File: config.mk
export PLATFORM = ihp-sg13g2
export DESIGN_NAME = trail_write_arbiter
export DESIGN_NICKNAME = d
export VERILOG_FILES = /design/src/rtl/trail_write_arbiter.sv
export SDC_FILE = /design/constraint.sdc
export NUM_CORES = 1
export LEC_CHECK = 0
export BUFFER_PORTS_ARGS = -buffer_cell sg13g2_buf_4
export CAP_MARGIN = 20
export CORE_AREA = 22 22 143 146
export CTS_CLUSTER_SIZE = 6
export DETAILED_ROUTE_END_ITERATION = 10
export DIE_AREA = 0 0 165 168
export GPL_ROUTABILITY_DRIVEN = 0
export HOLD_SLACK_MARGIN = 0.08
export SETUP_SLACK_MARGIN = 0.3
export SYNTH_ARGS = -nofsm -noshare
export SYNTH_HDL_FRONTEND = slang
export SYNTH_SLANG_ARGS = --single-unit
File: constraint.sdc
create_clock -name Clk -period 4.4 [get_ports Clk]
set_clock_uncertainty 0.15 [all_clocks]
set_input_delay 1.32 -clock Clk [delete_from_list [all_inputs] [get_ports Clk]]
set_output_delay 1.32 -clock Clk [all_outputs]
set_load 0.01 [all_outputs]
File: src/rtl/trail_write_arbiter.sv
// Frame-buffer SRAM write-port arbiter: the clear engine has fixed priority, blue and red
// alternate round-robin, and each write is a fixed-length strobe followed by one recovery cycle.
module trail_write_arbiter #(
    parameter int unsigned ADDR_W       = 20,
    parameter int unsigned DATA_W       = 16,
    parameter int unsigned WRITE_CYCLES = 2
) (
    input  logic              Clk,
    input  logic              Reset,
    input  logic              allow,

    input  logic              clr_valid,
    input  logic [ADDR_W-1:0] clr_addr,
    input  logic [DATA_W-1:0] clr_data,
    output logic              clr_ready,

    input  logic              blu_valid,
    input  logic [ADDR_W-1:0] blu_addr,
    input  logic [DATA_W-1:0] blu_data,
    output logic              blu_ready,

    input  logic              red_valid,
    input  logic [ADDR_W-1:0] red_addr,
    input  logic [DATA_W-1:0] red_data,
    output logic              red_ready,

    output logic [ADDR_W-1:0] sram_addr,
    output logic [DATA_W-1:0] sram_data,
    output logic              sram_we,
    output logic              busy,
    output logic [1:0]        last_grant
);

    localparam int unsigned     CNT_W    = 4;
    localparam logic [CNT_W-1:0] CNT_LOAD = CNT_W'(WRITE_CYCLES - 1);

    localparam logic [1:0] GNT_NONE = 2'd0;
    localparam logic [1:0] GNT_CLR  = 2'd1;
    localparam logic [1:0] GNT_BLU  = 2'd2;
    localparam logic [1:0] GNT_RED  = 2'd3;

    typedef enum logic [1:0] {
        IDLE    = 2'd0,
        WRITE   = 2'd1,
        RECOVER = 2'd2
    } state_t;

    state_t              state, state_nxt;
    logic [CNT_W-1:0]    cnt, cnt_nxt;
    logic                rr_red_last, rr_red_last_nxt;
    logic [ADDR_W-1:0]   addr_nxt;
    logic [DATA_W-1:0]   data_nxt;
    logic                we_nxt;
    logic [1:0]          last_grant_nxt;
    logic [1:0]          sel;

    // Winner for this cycle; readies are suppressed while Reset is held
    always_comb begin
        sel = GNT_NONE;
        if (state == IDLE && allow && !Reset) begin
            if (clr_valid)
                sel = GNT_CLR;
            else if (blu_valid && red_valid)
                sel = rr_red_last ? GNT_BLU : GNT_RED;
            else if (blu_valid)
                sel = GNT_BLU;
            else if (red_valid)
                sel = GNT_RED;
        end
    end

    assign clr_ready = (sel == GNT_CLR);
    assign blu_ready = (sel == GNT_BLU);
    assign red_ready = (sel == GNT_RED);
    assign busy      = (state != IDLE);

    // Next-state and registered-output logic
    always_comb begin
        state_nxt       = state;
        cnt_nxt         = cnt;
        rr_red_last_nxt = rr_red_last;
        addr_nxt        = sram_addr;
        data_nxt        = sram_data;
        we_nxt          = sram_we;
        last_grant_nxt  = last_grant;

        unique case (state)
            IDLE: begin
                if (sel != GNT_NONE) begin
                    state_nxt      = WRITE;
                    we_nxt         = 1'b1;
                    cnt_nxt        = CNT_LOAD;
                    last_grant_nxt = sel;
                    case (sel)
                        GNT_CLR: begin
                            addr_nxt = clr_addr;
                            data_nxt = clr_data;
                        end
                        GNT_BLU: begin
                            addr_nxt        = blu_addr;
                            data_nxt        = blu_data;
                            rr_red_last_nxt = 1'b0;
                        end
                        default: begin
                            addr_nxt        = red_addr;
                            data_nxt        = red_data;
                            rr_red_last_nxt = 1'b1;
                        end
                    endcase
                end
            end
            WRITE: begin
                if (cnt != '0) begin
                    cnt_nxt = cnt - CNT_W'(1);
                end else begin
                    we_nxt    = 1'b0;
                    state_nxt = RECOVER;
                end
            end
            RECOVER: begin
                state_nxt = IDLE;
            end
            default: begin
                state_nxt = IDLE;
                we_nxt    = 1'b0;
            end
        endcase
    end

    always_ff @(posedge Clk or posedge Reset) begin
        if (Reset) begin
            state       <= IDLE;
            cnt         <= '0;
            rr_red_last <= 1'b1;
            sram_addr   <= '0;
            sram_data   <= '0;
            sram_we     <= 1'b0;
            last_grant  <= GNT_NONE;
        end else begin
            state       <= state_nxt;
            cnt         <= cnt_nxt;
            rr_red_last <= rr_red_last_nxt;
            sram_addr   <= addr_nxt;
            sram_data   <= data_nxt;
            sram_we     <= we_nxt;
            last_grant  <= last_grant_nxt;
        end
    end

endmodule

==> summary.md, run 1 <==
| Metric | Value |
|---|---|
| Status | `finished, final reports clean` |
| CTS resizes | `0` |
| Fmax | `0.287 GHz` |
| Core ar. | `14600 um2` |
| DR pass1 iterations | `4` |
| I/O pin count | `157` |
| Deepest clock path buffer count | `2` |
| Worst Reg-to-Reg Cells | `6` |
| Die W | `165 um` |
| WL/cell | `31.6 um` |
| CP Capture Type | `primary output` |
| Syn Nets | `381` |
| Cell variety after synth | `25` |
| Port bufs | `156` |
| Critical path required time | `2.93 ns` |
| Fillcell total | `871` |
| Well Taps | `0` |
| Final Instance Area | `6830 um2` |
| Fin. max-slew vios | `0` |
| Die footprint | `27700 um2` |
| Syn Area/Cell | `16.5 um2` |
| Initial antenna violation count | `0` |
| RSZ-0062 raised after global routing | `false` |
| DPL Wire Length | `12300 um` |
| End of the worst register-to-register path | `sram_addr[6]` |
| Fin. Hold Viols | `0` |
| NumNets Final | `561` |
| Most frequent cells in the layout | `165 x buf_4, 46 x dfrbpq_1, 44 x inv_1` |
| Clock latency on the worst-skew pair | `0.23 ns` |
| Metal4 WL post-DR | `257 um` |
| Actual slew at the worst max-slew pin | `0.407 ns` |
| Crit path DAT | `2.01 ns` |
| Crit path from | `allow` |
| Via count | `2659` |
| Grt Metal2 use | `16.7%` |
| DRC | `0` |
| CTS H-tree depth | `3` |
| Max IR drop VDD | `4.10 mV` |
| Root buffer cell | `buf_4` |
| YS warnings | `1` |
| Grt total ovfl | `0` |
| Synth Flop Type | `dfrbpq_1` |
| Post-DR vias/cell | `5.95` |
| Max Cap Viol | `0` |
| Hold endpoint | `cnt[3]` |
| Die H | `168 um` |
| TritonCTS clock tree | `done` |
| Clock Sinks | `46` |
| Start point of the worst hold path | `cnt[3]` |
| Wire length on Metal3 | `6240 um` |
| Slew margin rel. | `83.8%` |
| Clock slew at reported path FFs | `0.05 ns` |
| Routed Antenna Nets | `0` |
| Final worst path period share | `79.2%` |
| Placed cell area | `6690 um2` |
| Ant diodes | `0` |
| Seq cells post-synth | `46` |
| Metal3 usage | `10.8%` |
| Cell count after synthesis | `267` |
| Global-route wire length before repair | `20700 um` |
| Commonest non-fill, non-tap cell in the layout | `buf_4` |
| DRT iter0 DRCs | `135` |
| GR Util All Layers | `6.75%` |
| Sequential-to-total area share from yosys stat | `51.1%` |
| Share of layout cells above drive strength 1 | `37.6%` |
| CTS buffer count | `9` |
| Max-fanout violation count | `0` |
| Post-CTS Repair Setup Buffers | `0` |
| Cell area after synthesis | `4410 um2` |
| Leak pwr | `536 nW` |
| Routing usage on Metal4 | `0.163%` |
| Initial Util | `30.3%` |
| Drt total wl | `14100 um` |
| Final setup vio count | `0` |
| Hold path depth | `1` |
| Fin crit period | `3.48 ns` |
| Number of global-route vias before repair | `2888` |
| Most used routing layer | `Metal2` |
| Largest net degree at the start of global routing | `9` |
| Synth-to-layout area growth | `55.0%` |
| Crit Path Max Fanout | `6` |
| WL Metal2 | `7610 um` |
| Setup TNS | `0 ns` |
| Critical path class | `primary input to primary output` |
| Hold/Removal Path Class | `flop to flop` |
| Reg2reg setup slack | `2.81 ns` |
| Pwr dens | `230 nW/um2` |
| Row count | `32` |
| Hold buffer count at cts | `0` |
| Critical R2R Launch | `state[1]` |
| Startpoint Class | `primary input` |
kinds of logic (layout without fill, tap and decap cells):
group	Yosys count	in the layout	synth area share, %
AOI/OAI and AO/OA	120	120	30.8
buffers and inverters	67	247	11.0
DFF	46	46	51.1
and+or+nand+nor	34	34	7.04
worst max-delay path by stage:
stage	to	slack (ns)	cells after the start
CTS	red_ready	0.91	6
detailed placement	red_ready	0.92	6
global placement	red_ready	0.96	6
global route	red_ready	0.85	6
floorplan	blu_ready	1.07	6
finish	red_ready	0.92	6
synth_stat cells, drive strengths merged (2+ instances only):
master,count,area share (%)
buf,25,5.8
nor2b,4,0.91
a21oi,5,1.0
o21ai,40,8.2
inv,42,5.2
nand3,3,0.62
a221oi,36,12
nor2,5,0.91
dfrbpq,46,51
a21o,2,0.58
and2,7,1.4
nor3,3,0.62
nand2,5,0.82
a22oi,37,9.1
nand2b,2,0.41
critical path, cell delays in order:
cell,delay [ns]
buf_4,0.06
nor2b_2,0.12
and2_1,0.17
nand3b_1,0.14
nor2b_1,0.08
buf_4,0.11
state kept, by name (all words and copies together) (netlist names):
signal / count
sram_data: 16
sram_we: 1
last_grant: 2
cnt: 4
sram_addr: 20
state: 2
rr_red_last: 1
cell type report:
| class | instances | area (um2) | share of cell area (%) |
|---|---|---|---|
| Timing Repair Buffer | 194 | 2540 | 37.2 |
| Multi-Input combinational cell | 154 | 1670 | 24.4 |
| Sequential cell | 46 | 2250 | 33.0 |
| Clock buffer | 9 | 131 | 1.91 |
| Inverter | 42 | 229 | 3.35 |
| Clock inverter | 2 | 10.9 | 0.159 |
metrics by stage:
step                hold WS (ns)  setup WS, ns  total power (W)  util, %  cells
floorplan                  0.105          1.07          0.00108        -    267
global placement           0.120         0.963          0.00141     45.9    436
detailed placement         0.122         0.916          0.00142     45.9    436
CTS                        0.137         0.912          0.00159     46.9    447
global route               0.146         0.854          0.00166     46.9    447
finish                     0.131         0.916          0.00157     46.9    447
routing by layer:
layer	up-vias	part of all wire (%)
Metal5	-	0
Metal4	0	1.8
Metal3	47	44
Metal2	1228	54
Metal1	1384	-
report_power, final:
group	switching (W)	internal, W
combinational	0.000252	0.000295
sequential	0.0000663	0.000789
clock	0.0000920	0.0000766
No activity file was read; power rests on OpenSTA's default activity.
==> inputs of run 2 (changes only) <==
--- a/config.mk
+++ b/config.mk
@@ -5,12 +5,13 @@
 export SDC_FILE = /design/constraint.sdc
 export NUM_CORES = 1
 export LEC_CHECK = 0
+export ABC_AREA = 1
 export BUFFER_PORTS_ARGS = -buffer_cell sg13g2_buf_4
 export CAP_MARGIN = 20
-export CORE_AREA = 22 22 143 146
+export CORE_AREA = 22 22 160 163
 export CTS_CLUSTER_SIZE = 6
 export DETAILED_ROUTE_END_ITERATION = 10
-export DIE_AREA = 0 0 165 168
+export DIE_AREA = 0 0 182 185
 export GPL_ROUTABILITY_DRIVEN = 0
 export HOLD_SLACK_MARGIN = 0.08
 export SETUP_SLACK_MARGIN = 0.3
==> constraint.sdc (replaced) <==
create_clock -name Clk -period 3.05 [get_ports Clk]
set_clock_uncertainty 0.15 [all_clocks]
set_input_delay 0.915 -clock Clk [delete_from_list [all_inputs] [get_ports Clk]]
set_output_delay 0.915 -clock Clk [all_outputs]
set_load 0.01 [all_outputs]
==> run 2 against run 1 <==
Against the previous run: setup slack worse by 0.48 ns; synthesized cell count up 44%; global-route usage down 0.33 points; combinational power grew 92%; critical path depth up 2; worst hold slack worse by 0.012 ns; clock power rose by 120%; sequential share of layout area shrank 5.2 points; largest cell class is now multi-input gates; register-to-register slack got worse by 1.4 ns; core utilization down 4.8 points; final area increased by 19%; count of clock-buffer cells in the layout unchanged.
==> summary.md, run 2 <==
| Metric | Value |
|---|---|
| Status | `finished, final reports clean` |
| Die footprint | `33700 um2` |
| Leak pwr | `758 nW` |
| DR pass1 iterations | `4` |
| Global-route wire length before repair | `23900 um` |
| Max Cap Viol | `0` |
| Most area-consuming cells after synthesis | `dfrbpq_1 39%, nand3_1 12%, a21oi_2 8.5%` |
| Syn Area/Cell | `15.1 um2` |
| TritonCTS clock tree | `done` |
| Port bufs | `156` |
| DPL Wire Length | `13600 um` |
| Start point of the worst hold path | `cnt[3]` |
| Row count | `37` |
| Placed cells | `563` |
| Routed Antenna Nets | `0` |
| Well Taps | `0` |
| Ant diodes | `0` |
| Cell variety after synth | `22` |
| Cell count after synthesis | `385` |
| Setup TNS | `0 ns` |
| Fmax | `0.382 GHz` |
| DRC | `0` |
| Fin. max-slew vios | `0` |
| Hold path depth | `2` |
| Via count | `3012` |
| Synth-to-layout area growth | `39.6%` |
| Post-DR vias/cell | `5.25` |
| Placement Setup Slack | `0.384 ns` |
| Commonest non-fill, non-tap cell in the layout | `buf_4` |
| Post-route insts no fill | `574` |
| Max IR drop VDD | `2.54 mV` |
| Die H | `185 um` |
| Crit path from | `allow` |
| CTS H-tree depth | `3` |
| Largest net degree at the start of global routing | `9` |
| Crit path DAT | `1.55 ns` |
| Syn Nets | `499` |
| Largest Register | `sram_addr` |
| Top Registers | `sram_addr: 20 flops, sram_data: 16 flops, cnt: 4 flops` |
| Fin. Hold Viols | `0` |
| Final worst path period share | `85.9%` |
| YS warnings | `1` |
| Cell type with the highest aggregate area in the netlist | `dfrbpq_1` |
| Max-fanout violation count | `0` |
| Initial antenna violation count | `0` |
| Fillcell total | `1220` |
| Share of layout cells above drive strength 1 | `49.1%` |
| Clock Sinks | `46` |
| Sequential-to-total area share from yosys stat | `38.8%` |
| Root buffer cell | `buf_8` |
| Synth Flop Type | `dfrbpq_1` |
| Largest register FFs | `20` |
| Critical R2R Launch | `rr_red_last` |
| RSZ-0062 raised after global routing | `false` |
| Deepest clock path buffer count | `2` |
| Crit Path Max Fanout | `5` |
| Number of global-route vias before repair | `3413` |
| Hold buffer count at cts | `0` |
| CTS buffer count | `9` |
| Slew margin rel. | `89.9%` |
| Critical path class | `primary input to primary output` |
| Most frequent cells in the layout | `156 x buf_4, 74 x nand3_1, 49 x nand2_1` |
| DRT iter0 DRCs | `115` |
| GR Util All Layers | `6.43%` |
| Hold/Removal Path Class | `flop to flop` |
| Critical path required time | `1.98 ns` |
| Drt total wl | `15700 um` |
| Die W | `182 um` |
| Final setup vio count | `0` |
| Cell area after synthesis | `5810 um2` |
| Pwr dens | `335 nW/um2` |
| Clock slew at reported path FFs | `0.03 ns` |
| NumNets Final | `688` |
| Core ar. | `19300 um2` |
| CP Capture Type | `primary output` |
| Top-area cell type share of the netlist area | `38.8%` |
| Fin crit period | `2.62 ns` |
| Count leader, synth | `nand3_1` |
| Worst Reg-to-Reg Cells | `10` |
| Initial Util | `30.1%` |
| Actual slew at the worst max-slew pin | `0.254 ns` |
| Grt total ovfl | `0` |
| Seq cells post-synth | `46` |
| Area of the multi-input gates | `2880 um2` |
| Startpoint Class | `primary input` |
| Register Area | `2250 um2` |
| Worst setup margin | `0.431 ns` |
| Commonest cells post-synth | `74 x nand3_1, 49 x nand2_1, 46 x dfrbpq_1, 40 x nor2_1, 39 x nand2_2` |
| WL/cell | `27.3 um` |
| Clock latency on the worst-skew pair | `0.18 ns` |
| I/O pin count | `157` |
## run 2: cell types whose count changed in the layout (fill, tap and decap cells not counted), moves of 36 or more
| cell | delta |
|---|---|
| nand2_2 | +39 |
| nor2_1 | +36 |
| nand3_1 | +71 |
| a22oi_1 | -37 |
| a221oi_1 | -36 |
| nand2_1 | +44 |
## run 2: logic make-up after synthesis
family                 synth area share [%]
AOI/OAI and AO/OA                      10.7
DFF                                    38.8
buffers and inverters                  11.6
and+or+nand+nor                        38.8
## run 2: per-layer routing
metal | wire [um] | vias up | GRT usage, %
Metal4 | 81 | 0 | 0
Metal5 | 0 | - | 0
Metal3 | 7440 | 22 | 10.9
Metal2 | 8160 | 1327 | 15.4
Metal1 | - | 1663 | -
## run 2: worst paths after layout
kind / slack (ns) / to
min in group asynchronous: 0.92 / sram_we
worst min register to register: 0.12 / cnt[3]
max in group asynchronous: 1.28 / sram_addr[11]
worst min-delay path: 0.12 / cnt[3]
worst max-delay path: 0.43 / red_ready
worst max register to register: 1.39 / sram_addr[16]
## run 2: area by class of cell
cell class                 instances  share of cell area [%]
multi-input combinational        292                    35.6
timing repair buffer             205                    32.3
sequential                        46                    27.8
clock buffer                       9                    2.62
inverter                          20                    1.52
clock inverter                     2                   0.134
## run 2: metrics by stage
stage	power (W)	utilization (%)	area, um2	hold WS (ns)
3_5_place_dp	0.00237	40.9	7880	0.115
2_1_floorplan	0.00191	-	5810	0.0991
4_1_cts	0.00275	42.0	8100	0.124
5_1_grt	0.00289	42.1	8110	0.144
6_report	0.00272	42.1	8110	0.119
3_3_place_gp	0.00235	40.9	7880	0.117
## run 2: critical path, stage by stage
cell and delay, ns:
buf_4 0.06, inv_1 0.03, nor2_2 0.05, nand2_2 0.07
nor2b_2 0.12, inv_2 0.06, nor3_1 0.11, buf_4 0.13
## run 2: what timing repair did
action | CTS | global route
setup buffers | 0 | 0
setup endpoints to repair | 0 | 1
resized for setup | 0 | 1
## run 2: power breakdown
| group | total, W | switching, W | internal (W) |
|---|---|---|---|
| logic | 0.00105 | 0.000524 | 0.000527 |
| registers | 0.00129 | 0.000101 | 0.00119 |
| clock network | 0.000379 | 0.000159 | 0.000219 |
| total | 0.00272 | 0.000784 | 0.00193 |
==> inputs of run 3 (changes only) <==
--- a/config.mk
+++ b/config.mk
@@ -9,6 +9,7 @@
 export BUFFER_PORTS_ARGS = -buffer_cell sg13g2_buf_4
 export CAP_MARGIN = 20
 export CORE_AREA = 22 22 160 163
+export CTS_BUF_LIST = sg13g2_buf_4
 export CTS_CLUSTER_SIZE = 6
 export DETAILED_ROUTE_END_ITERATION = 10
 export DIE_AREA = 0 0 182 185
==> run 3 against run 2 <==
Against the previous run: global-route usage about the same; fmax barely moved; register-to-register slack hardly changed; power fell by 4.9%; die area is the same; critical path type unchanged; core utilization shrank 0.42 points; critical endpoint unchanged; critical path depth stayed put; largest power group unchanged; wire length is 0.13% lower; setup slack better by 0.0015 ns; count of clock-buffer cells in the layout is the same; sequential share of layout area up 0.28 points.
==> summary.md, run 3 (synthesis gave the netlist of run 2 again) <==
| Metric | Value |
|---|---|
| Synth-to-layout area growth | `38.2%` |
| Die footprint | `33700 um2` |
| RSZ-0062 raised after global routing | `false` |
| Startpoint Class | `primary input` |
| Slew margin rel. | `89.8%` |
| Max Cap Viol | `0` |
| CP Capture Type | `primary output` |
| GR Util All Layers | `6.46%` |
| Critical path class | `primary input to primary output` |
| NumNets Final | `688` |
| Port bufs | `156` |
| Fin. Hold Viols | `0` |
| CTS H-tree depth | `3` |
| Critical-path cell list | `buf_4, inv_1, nor2_2, nand2_2, nor2b_2, inv_2, nor3_1, buf_4` |
| WL/cell | `27.3 um` |
| Hold/Removal Path Class | `flop to flop` |
| Critical path required time | `1.98 ns` |
| Fin. max-slew vios | `0` |
| DRC | `0` |
| Root buffer cell | `buf_4` |
| Routed Antenna Nets | `0` |
| I/O pin count | `157` |
| Fin crit period | `2.62 ns` |
| DPL Wire Length | `13600 um` |
| Largest net degree at the start of global routing | `9` |
| Share of layout cells above drive strength 1 | `49.1%` |
| Well Taps | `0` |
| Via count | `2998` |
| Clock Sinks | `46` |
| Setup TNS | `0 ns` |
| Clock latency on the worst-skew pair | `0.24 ns` |
| Initial antenna violation count | `0` |
| CTS buffer count | `9` |
| Commonest non-fill, non-tap cell in the layout | `buf_4` |
| Ant diodes | `0` |
| Number of global-route vias before repair | `3409` |
| Die W | `182 um` |
| Most frequent cells in the layout | `165 x buf_4, 74 x nand3_1, 49 x nand2_1` |
| Max-fanout violation count | `0` |
| Critical-path top delay cell | `buf_4` |
| Die H | `185 um` |
| Core ar. | `19300 um2` |
| Top Registers | `sram_addr: 20 flops, sram_data: 16 flops, cnt: 4 flops` |
| Post-DR vias/cell | `5.22` |
| Global-route wire length before repair | `23900 um` |
| Hold buffer count at cts | `0` |
| Largest register FFs | `20` |
| Final core occ | `41.7%` |
| Grt total ovfl | `0` |
| Crit path DAT | `1.55 ns` |
| Deepest clock path buffer count | `2` |
| Final worst path period share | `85.8%` |
| TritonCTS clock tree | `done` |
| Leak pwr | `760 nW` |
| Initial Util | `30.1%` |
| Crit path top cell by count | `buf_4` |
| Clock slew at reported path FFs | `0.04 ns` |
| Fmax | `0.382 GHz` |
| Final setup vio count | `0` |
| Pwr dens | `322 nW/um2` |
| Max stage delay on crit path | `0.13 ns` |
| Max IR drop VDD | `3.66 mV` |
| DRT iter0 DRCs | `157` |
| Drt total wl | `15700 um` |
| DR pass1 iterations | `4` |
| Status | `finished, final reports clean` |
| Row count | `37` |
| Crit Path Max Fanout | `5` |
| Largest Register | `sram_addr` |
| Post-CTS Repair Setup Buffers | `0` |
| CTS resizes | `0` |
| Actual slew at the worst max-slew pin | `0.256 ns` |
## run 3: path summary, 6_finish.rpt
path	cells after the start	slack (ns)	from	to
worst max-delay path	8	0.43	allow	red_ready
worst min register to register	2	0.12	cnt[3]	cnt[3]
worst max register to register	10	1.38	rr_red_last	sram_addr[16]
min in group asynchronous	2	0.86	Reset	sram_we
max in group asynchronous	4	1.33	Reset	sram_addr[11]
worst min-delay path	2	0.12	cnt[3]	cnt[3]
## run 3: per-layer routing
layer	vias to the layer above	wire length (um)	share of wire (%)	global-route usage, %
Metal5	-	0	0	0
Metal4	0	54	0.34	0
Metal3	14	7430	47	10.8
Metal2	1321	8180	52	15.6
Metal1	1663	-	-	-
## run 3: per-stage QoR
step	instance area (um2)	cells	setup slack [ns]	hold WS, ns	power [W]
after floorplan	5810	385	0.567	0.0991	0.00191
after global placement	7880	563	0.438	0.117	0.00235
after detailed placement	7880	563	0.384	0.115	0.00237
after CTS	8020	574	0.377	0.129	0.00262
after global routing	8030	574	0.355	0.149	0.00276
final	8030	574	0.433	0.123	0.00259
## run 3: report_power, final
part           internal, W  switching (W)
Sequential         0.00118       0.000101
Clock             0.000111       0.000140
Combinational     0.000527       0.000523
Total              0.00182       0.000764
## run 3: worst max-delay path, delay by kind of cell
| family | cells | cell delay, ns |
|---|---|---|
| simple gates | 4 | 0.35 |
| buf+inv | 4 | 0.28 |
## run 3: layout make-up
cell class              instances  area [um2]
clock buffers                   9         131
flip-flops and latches         46        2250
repair buffers                205        2620
multi-input cells             292        2880
clock inverters                 2        10.9
fillers                      1226       11200
inverters                      20         123
